### config.mk
export PLATFORM = ihp-sg13g2
export DESIGN_NAME = counter_load_ctrl
export DESIGN_NICKNAME = d
export VERILOG_FILES = /design/src/rtl/counter_pkg.sv /design/src/rtl/btn_debounce.sv /design/src/rtl/counter_load_ctrl.sv
export SDC_FILE = /design/constraint.sdc
export NUM_CORES = 1
export LEC_CHECK = 0
export BUFFER_PORTS_ARGS = -buffer_cell sg13g2_buf_2
export CORE_AREA = 30 30 93 96
export CTS_BUF_LIST = sg13g2_buf_8 sg13g2_buf_16
export DETAILED_ROUTE_END_ITERATION = 6
export DIE_AREA = 0 0 123 126
export GPL_TIMING_DRIVEN = 0
export HOLD_SLACK_MARGIN = 0.06
export RECOVER_POWER = 50
export SKIP_LAST_GASP = 1
export SLEW_MARGIN = 0
export SYNTH_ARGS = -nofsm -noshare
export SYNTH_HDL_FRONTEND = slang
export SYNTH_SLANG_ARGS = --single-unit
### constraint.sdc
create_clock -name clk -period 1.28 [get_ports clk]
set_clock_uncertainty 0.15 [all_clocks]
set_input_delay 0.192 -clock clk [delete_from_list [all_inputs] [get_ports clk]]
set_output_delay 0.192 -clock clk [all_outputs]
set_load 0.05 [all_outputs]
### src/rtl/counter_pkg.sv
// Shared types and helpers for the loadable counter and its load controller.
package counter_pkg;

  localparam int DEF_WIDTH = 4;

  typedef enum logic [1:0] {
    IDLE = 2'd0,
    LOAD = 2'd1,
    HOLD = 2'd2
  } load_state_t;

  // Terminal count of a w-bit counter, returned in a 32-bit container.
  function automatic logic [31:0] all_ones(input int unsigned w);
    logic [31:0] val;
    if (w >= 32'd32) begin
      val = 32'hFFFF_FFFF;
    end else begin
      val = (32'd1 << w) - 32'd1;
    end
    return val;
  endfunction

endpackage

### src/rtl/btn_debounce.sv
// Two-flop synchronizer plus optional counter debounce for one pushbutton.
// Debounce counter is built only when COUNTER_LOAD_CTRL_DEBOUNCE_EN is defined.
module btn_debounce #(
  parameter int DEBOUNCE_CYCLES = 16
) (
  input  logic clk,
  input  logic reset,
  input  logic raw,
  output logic stable
);

  logic sync1_r;
  logic sync2_r;
  logic stable_r;

  if (DEBOUNCE_CYCLES < 2) begin : g_bad_cfg
    $error("btn_debounce: DEBOUNCE_CYCLES must be at least 2");
  end

  // bring the asynchronous button into the clk domain
  always_ff @(posedge clk or negedge reset) begin
    if (!reset) begin
      sync1_r <= 1'b0;
      sync2_r <= 1'b0;
    end else begin
      sync1_r <= raw;
      sync2_r <= sync1_r;
    end
  end

`ifdef COUNTER_LOAD_CTRL_DEBOUNCE_EN
  localparam int DB_CNT_W = $clog2(DEBOUNCE_CYCLES + 1);
  localparam logic [DB_CNT_W-1:0] DB_LAST = DB_CNT_W'(DEBOUNCE_CYCLES - 1);

  logic [DB_CNT_W-1:0] db_cnt_r;

  // accept a new level only after it has persisted DEBOUNCE_CYCLES cycles
  always_ff @(posedge clk or negedge reset) begin
    if (!reset) begin
      db_cnt_r <= {DB_CNT_W{1'b0}};
      stable_r <= 1'b0;
    end else if (sync2_r == stable_r) begin
      db_cnt_r <= {DB_CNT_W{1'b0}};
    end else if (db_cnt_r == DB_LAST) begin
      db_cnt_r <= {DB_CNT_W{1'b0}};
      stable_r <= ~stable_r;
    end else begin
      db_cnt_r <= db_cnt_r + {{(DB_CNT_W-1){1'b0}}, 1'b1};
    end
  end
`else
  // no filtering: the synchronized level is simply registered once more
  always_ff @(posedge clk or negedge reset) begin
    if (!reset) begin
      stable_r <= 1'b0;
    end else begin
      stable_r <= sync2_r;
    end
  end
`endif

  assign stable = stable_r;

endmodule

### src/rtl/counter_load_ctrl.sv
// Load controller for the 4-bit loadable counter: debounced button press or
// terminal-count wrap produces one load strobe with captured switch data.
// Optional debounce filter: COUNTER_LOAD_CTRL_DEBOUNCE_EN.
module counter_load_ctrl
  import counter_pkg::*;
#(
  parameter int WIDTH           = DEF_WIDTH,
  parameter int DEBOUNCE_CYCLES = 16
) (
  input  logic             clk,
  input  logic             reset,
  input  logic             btn_load_raw,
  input  logic [WIDTH-1:0] sw_data,
  input  logic             reload_en,
  input  logic [WIDTH-1:0] count_in,
  output logic             load,
  output logic [WIDTH-1:0] data,
  output logic             busy
);

  localparam logic [WIDTH-1:0] TERM_VAL = WIDTH'(all_ones(WIDTH));

  logic             btn_stable_s;
  logic             btn_stable_d_r;
  logic [WIDTH-1:0] count_prev_r;
  logic             press_evt_s;
  logic             wrap_evt_s;
  logic             capture_s;
  load_state_t      state_r;
  load_state_t      state_nxt_s;
  logic             load_r;
  logic             busy_r;
  logic [WIDTH-1:0] data_r;

  btn_debounce #(
    .DEBOUNCE_CYCLES(DEBOUNCE_CYCLES)
  ) u_btn_debounce (
    .clk   (clk),
    .reset (reset),
    .raw   (btn_load_raw),
    .stable(btn_stable_s)
  );

  // edge-detect history for the button and the counter value
  always_ff @(posedge clk or negedge reset) begin
    if (!reset) begin
      btn_stable_d_r <= 1'b0;
      count_prev_r   <= {WIDTH{1'b0}};
    end else begin
      btn_stable_d_r <= btn_stable_s;
      count_prev_r   <= count_in;
    end
  end

  // wrap fires only on arrival at terminal, so loading all-ones cannot loop
  assign press_evt_s = btn_stable_s & ~btn_stable_d_r;
  assign wrap_evt_s  = reload_en & (count_in == TERM_VAL) & (count_prev_r != TERM_VAL);

  // next-state decode; a simultaneous press and wrap collapse into one load
  always_comb begin
    state_nxt_s = state_r;
    capture_s   = 1'b0;
    case (state_r)
      IDLE: begin
        if (press_evt_s || wrap_evt_s) begin
          state_nxt_s = LOAD;
          capture_s   = 1'b1;
        end else begin
          state_nxt_s = IDLE;
        end
      end
      LOAD: begin
        if (btn_stable_s) begin
          state_nxt_s = HOLD;
        end else begin
          state_nxt_s = IDLE;
        end
      end
      HOLD: begin
        if (!btn_stable_s) begin
          state_nxt_s = IDLE;
        end else begin
          state_nxt_s = HOLD;
        end
      end
      default: begin
        state_nxt_s = IDLE;
      end
    endcase
  end

  // state, strobe, busy and captured data; busy tracks state != IDLE exactly
  always_ff @(posedge clk or negedge reset) begin
    if (!reset) begin
      state_r <= IDLE;
      load_r  <= 1'b0;
      busy_r  <= 1'b0;
      data_r  <= {WIDTH{1'b0}};
    end else begin
      state_r <= state_nxt_s;
      load_r  <= (state_r == LOAD);
      busy_r  <= (state_nxt_s != IDLE);
      if (capture_s) begin
        data_r <= sw_data;
      end else begin
        data_r <= data_r;
      end
    end
  end

  assign load = load_r;
  assign data = data_r;
  assign busy = busy_r;

endmodule

==> results.md, run 1 <==
* Status: finished, final reports clean
* PostCTS Resize Cnt at 0
* CTS tree: done
* Synthesized flop and latch total at 16
* Post-Syn Area at 967.1 µm²
* Core Region at 0.004010 mm²
* CP arrival at 880 ps
* Final GP Congestion at 0.5037
* # clock sinks at 16
* # nets final at 75
* Starting Density at 0.2412
* Die Wd at 123 µm
* Top Ports at 18
* Cells after synthesis at 30
* Clock Latency Late Sink at 140 ps
* IO buf count at 17
* RSZ-0062 raised after global routing: false
* Peak supply drop at 3853 µV
* Routed vias at 311
* Max clock buf depth at 2
* Most common cell after layout, fill and taps aside: dfrbpq_1
* FF-to-FF path depth at 4
* CP startpoint kind: input pin
* PwrDens at 985.9 mW/mm²
* Sw power at 245.0 µW
* Vias/cell at 5.098
* Hold Crit Class: reg2reg
* DR DRC count at 0
* DR WL/cell at 28.41 µm
* Syn Area/Cell at 32.24 µm²
* First-pass GRT wire length at 2592 µm
* Worst-path maximum fanout at 6
* Register area share after synthesis at 0.8105
* Total negative setup slack at 0 ps
* Layout area overhead at 40.53%
* Post-DP HPWL at 1380 µm
* CTS Root Cell: buf_8
* Post-CTS Setup Repair Bufs at 0
* Die height at 126 µm
* H-tree depth at 2
* Clock slew seen by the registers of the worst setup and hold paths at 20 ps
* Final worst slack at 265.1 ps
* Tap cells at 0
* Slew HR at 0.9107
* Lkg Pwr at 174.4 nW
* GR Util All Layers at 0.01740
* Combinational Power Share at 0.126
* Ant diodes at 0
* Sequential power share at 0.565
* Total gr overflow at 0
* Worst slew pin tran at 223.9 ps
* Pre-antenna DRT Iters at 2
* Worst setup path class: in2reg
* Initial DRC Count at 6
* Largest net degree at the start of global routing at 9
* Initial antenna violation count at 0
* Maxcap violations at 0
* Final count of hold timing violations at 0
* Number of max-slew violations in the final report at 0
* Switching part of the total power at 0.1829
* Die area at 0.01550 mm²
* Fin crit period at 1015 ps
* Max-fanout violation count at 0
* # setup viols final at 0
* Syn Nets at 42
* Layout cell share with drive strength beyond 1 at 0.3115
* Vias in the first global route at 365
* Worst slack, placed at 102.9 ps
* Antenna Nets Post-Route at 0
* Row cnt at 17
* Period Utilization, post-route at 0.7929
* Yosys warnings at 1
* Internal power at 1.095 mW
* Crit end category: flip-flop
* WHS Path Cells at 0
* Synth cell types at 12
* Worst EP required at 1150 ps
* Num CTS Buffers at 5
* Final WL at 1733 µm
* Fmax achieved at 985.4 MHz
* Most frequent cells in the layout: 16 x dfrbpq_1, 12 x buf_2, 7 x buf_1, 7 x dlygate4sd3_1, 5 x buf_8
* Power share of the clock group at 0.309
flip-flops by register name (all words and copies together) (netlist names):
name                    cells
btn_stable_d_r              1
busy                        1
u_btn_debounce.sync1_r      1
load                        1
count_prev_r                4
data                        4
u_btn_debounce.sync2_r      1
u_btn_debounce.stable       1
state_r                     2
worst max-delay path, stage by stage:
cell and delay, ps:
buf_2 60, and4_1 150, nand3_1 110, a21oi_2 170
mux2_1 200
final cells by class:
| cell class | instances | area (µm²) |
|---|---|---|
| Sequential cell | 16 | 783.8 |
| Multi-Input combinational cell | 14 | 183.3 |
| Fill cell | 260 | 2651 |
| Timing Repair Buffer | 26 | 274.0 |
| Clock buffer | 5 | 117.9 |
stage by stage:
| step | hold slack, ps | util | power (mW) | std cells | area, µm² |
|---|---|---|---|---|---|
| after CTS | 69.94 | 0.3412 | 1.354 | 61 | 1368 |
| after global routing | 78.24 | 0.3389 | 1.384 | 61 | 1359 |
| final | 73.83 | 0.3389 | 1.340 | 61 | 1359 |
| after global placement | 35.28 | 0.2796 | 0.9199 | 47 | 1121 |
| after detailed placement | 34.22 | 0.2833 | 0.9250 | 49 | 1136 |
| after floorplan | 33.58 | - | 0.8622 | 30 | 967.1 |
power groups by stage:
stage                     sequential [mW]  combinational [mW]  clock, mW
after global placement              0.760               0.160          0
final                               0.757               0.169      0.414
after global routing                0.761               0.180      0.443
after detailed placement            0.760               0.165          0
after CTS                           0.758               0.175      0.420
after floorplan                     0.827              0.0352          0
synthesized netlist by cell type (all sizes together):
cell type	n	area, µm²
mux2	4	72.58
nand2b	1	9.072
and4	1	14.52
dfrbpq	16	783.8
nor2b	1	9.072
a21oi	1	14.52
and2	1	9.072
xor2	1	14.52
nand3	1	9.072
or2	2	19.96
nand4	1	10.89
repair_timing:
item	4_1_cts	5_1_grt
setup endpoints to repair	0	0
hold buffers	7	0
endpoints found under the hold margin	7	0
metal layers:
metal | routed length, µm | vias up | global-route usage
Metal5 | 0 | - | 0
Metal1 | - | 179 | -
Metal3 | 871 | 0 | 0.03152
Metal4 | 0 | 0 | 0
Metal2 | 862 | 132 | 0.03884
cells by family after synthesis:
| kind of cell | count (synthesis) | synth area share |
|---|---|---|
| multiplexers | 4 | 0.07505 |
| XOR/XNOR | 1 | 0.01501 |
| AND/OR/NAND/NOR | 8 | 0.08443 |
| flip-flops | 16 | 0.8105 |
| AO/OA/AOI/OAI | 1 | 0.01501 |
path summary, 6_finish.rpt:
kind / from / to / slack [ps]
setup / recovery: count_in[3] / data[1] / 270
hold / removal: u_btn_debounce.stable / btn_stable_d_r / 70
setup reg to reg: count_prev_r[3] / data[1] / 320
hold reg to reg: u_btn_debounce.stable / btn_stable_d_r / 70
max in group asynchronous: reset / count_prev_r[1] / 370
min in group asynchronous: reset / state_r[0] / 90
Power figures use the tool's default switching activity.
==> run 2, diff against run 1 <==
==> constraint.sdc (replaced) <==
create_clock -name clk -period 0.83 [get_ports clk]
set_clock_uncertainty 0.15 [all_clocks]
set_input_delay 0.1245 -clock clk [delete_from_list [all_inputs] [get_ports clk]]
set_output_delay 0.1245 -clock clk [all_outputs]
set_load 0.05 [all_outputs]
==> run 2 against run 1 <==
Compared with the run above: the run now ends with setup timing unresolved; first-iteration DRC count rose by 17%; critical path depth is 1 lower; count of clock-buffer cells in the layout did not move; non-clock buffer count is 5 higher; global-route usage up 0.058 points; final area is 7.5% higher; die area unchanged; routed wire length increased by 2.1%; cell count is 8.2% higher; combinational power increased by 67%; clock power up 53%; largest cell class unchanged; largest power group unchanged; highest routed layer unchanged.
==> results.md, run 2 (synthesis gave the netlist of run 1 again) <==
* IO buf count at 17
* # fillers at 251
* Metal4 capacity usage during global routing at 0
* Maxcap violations at 0
* Final GP Congestion at 0.4993
* Most common cell after layout, fill and taps aside: dfrbpq_1
* Clock Latency Late Sink at 130 ps
* Die area at 0.01550 mm²
* Top Ports at 18
* Period Utilization, post-route at 1.146
* H-tree depth at 2
* Vias/cell at 5.091
* GRT Metal2 Usage at 0.03914
* Number of max-slew violations in the final report at 0
* Fin crit period at 951.6 ps
* DR DRC count at 0
* Gr busiest metal: Metal2
* RSZ-0062 raised after global routing: true
* Layout cell share with drive strength beyond 1 at 0.3333
* Initial DRC Count at 7
* Layout area overhead at 51.03%
* Slew HR at 0.9203
* Worst-path maximum fanout at 6
* Die height at 126 µm
* Final WL at 1769 µm
* Lkg Pwr at 170.8 nW
* Final worst slack at -121.6 ps
* Final Core Density at 0.3643
* Row cnt at 17
* Total gr overflow at 0
* # clock sinks at 16
* Crit end category: flip-flop
* CP startpoint kind: flip-flop
* Status: complete, but fails checks
* Num CTS Buffers at 5
* Routed vias at 336
* CTS tree: done
* Worst slew pin tran at 199.9 ps
* First-pass GRT wire length at 2779 µm
* Failing checks: setup timing
* Peak supply drop at 8074 µV
* Pre-antenna DRT Iters at 2
* Hold Crit Class: reg2reg
* Final count of hold timing violations at 0
* Fmax achieved at 1051 MHz
* Final cell count without fillers at 66
* Max clock buf depth at 2
* # nets final at 80
* Tap cells at 0
* Largest net degree at the start of global routing at 9
* Inst Count DP at 49
* Metal3 GRT Util at 0.03332
* Max-fanout violation count at 0
* Post-DP HPWL at 1347 µm
* DR WL/cell at 26.80 µm
* Core Region at 0.004010 mm²
* Worst EP required at 700 ps
* Clock slew seen by the registers of the worst setup and hold paths at 20 ps
* Initial antenna violation count at 0
* Ant diodes at 0
* Worst setup path class: reg2reg
* CP arrival at 820 ps
* PwrDens at 1425 mW/mm²
* Most frequent cells in the layout: 16 x dfrbpq_1, 14 x buf_2, 12 x dlygate4sd3_1, 6 x buf_8
* Starting Density at 0.2412
* Die Wd at 123 µm
* GR Util All Layers at 0.01798
* CTS Root Cell: buf_8
* # setup viols final at 5
* Vias in the first global route at 418
* Antenna Nets Post-Route at 0
## run 2: cell types whose count changed in the layout (fill, tap and decap cells not counted), sizes merged
cell / previous run / this run
dlygate4sd3: 7 / 12
## run 2: final cells by class
cell class,instances,area (µm²),share of cell area
sequential,16,783.8,0.5366
clock buffer,5,117.9,0.08075
timing repair buffer,31,375.6,0.2571
multi-input combinational,14,183.3,0.1255
## run 2: critical path: stages, from the launching register on
cell and delay (ps):
dfrbpq_1 170, nand4_1 50, nand3_1 90, a21oi_2 170, mux2_1 200
## run 2: layer usage
layer / wire length (µm) / share of wire / vias to the layer above
Metal1: - / - / 191
Metal5: 0 / 0 / -
Metal4: 0 / 0 / 0
Metal2: 911 / 0.51 / 145
Metal3: 858 / 0.49 / 0
## run 2: worst paths after layout
| path | start | end | slack [ps] | cells past startpoint |
|---|---|---|---|---|
| max reg2reg | count_prev_r[1] | data[1] | -120 | 4 |
| max | count_prev_r[1] | data[1] | -120 | 4 |
| min in group asynchronous | reset | state_r[1] | 240 | 2 |
| min | u_btn_debounce.stable | btn_stable_d_r | 70 | 0 |
| max in group asynchronous | reset | btn_stable_d_r | 90 | 3 |
| min reg2reg | u_btn_debounce.stable | btn_stable_d_r | 70 | 0 |
## run 2: through the flow
stage	setup WS, ps	total power [mW]	setup TNS, ps	hold WS [ps]	cell area [µm²]
2_1_floorplan	-111.7	1.330	-483.2	6.730	967.1
3_3_place_gp	-261.9	1.418	-1345	34.92	1121
3_5_place_dp	-281.7	1.425	-2622	34.22	1136
4_1_cts	-135.9	2.105	-623.0	71.18	1466
5_1_grt	-206.3	2.151	-998.5	82.17	1461
6_report	-121.6	2.081	-558.0	68.82	1461
## run 2: where the power goes
group	switching (mW)	total (mW)	internal, mW
clock network	0.190	0.632	0.442
logic	0.159	0.282	0.124
registers	0.0249	1.17	1.14
## run 2: timing repair
item | in CTS | in global routing
pin swaps | 4 | 2
endpoints found under the setup margin | 11 | 6
setup buffers | 0 | 0
gates cloned | 0 | 0
hold endpoints to repair | 12 | 0
resized for setup | 2 | 0
hold buffers | 12 | 0
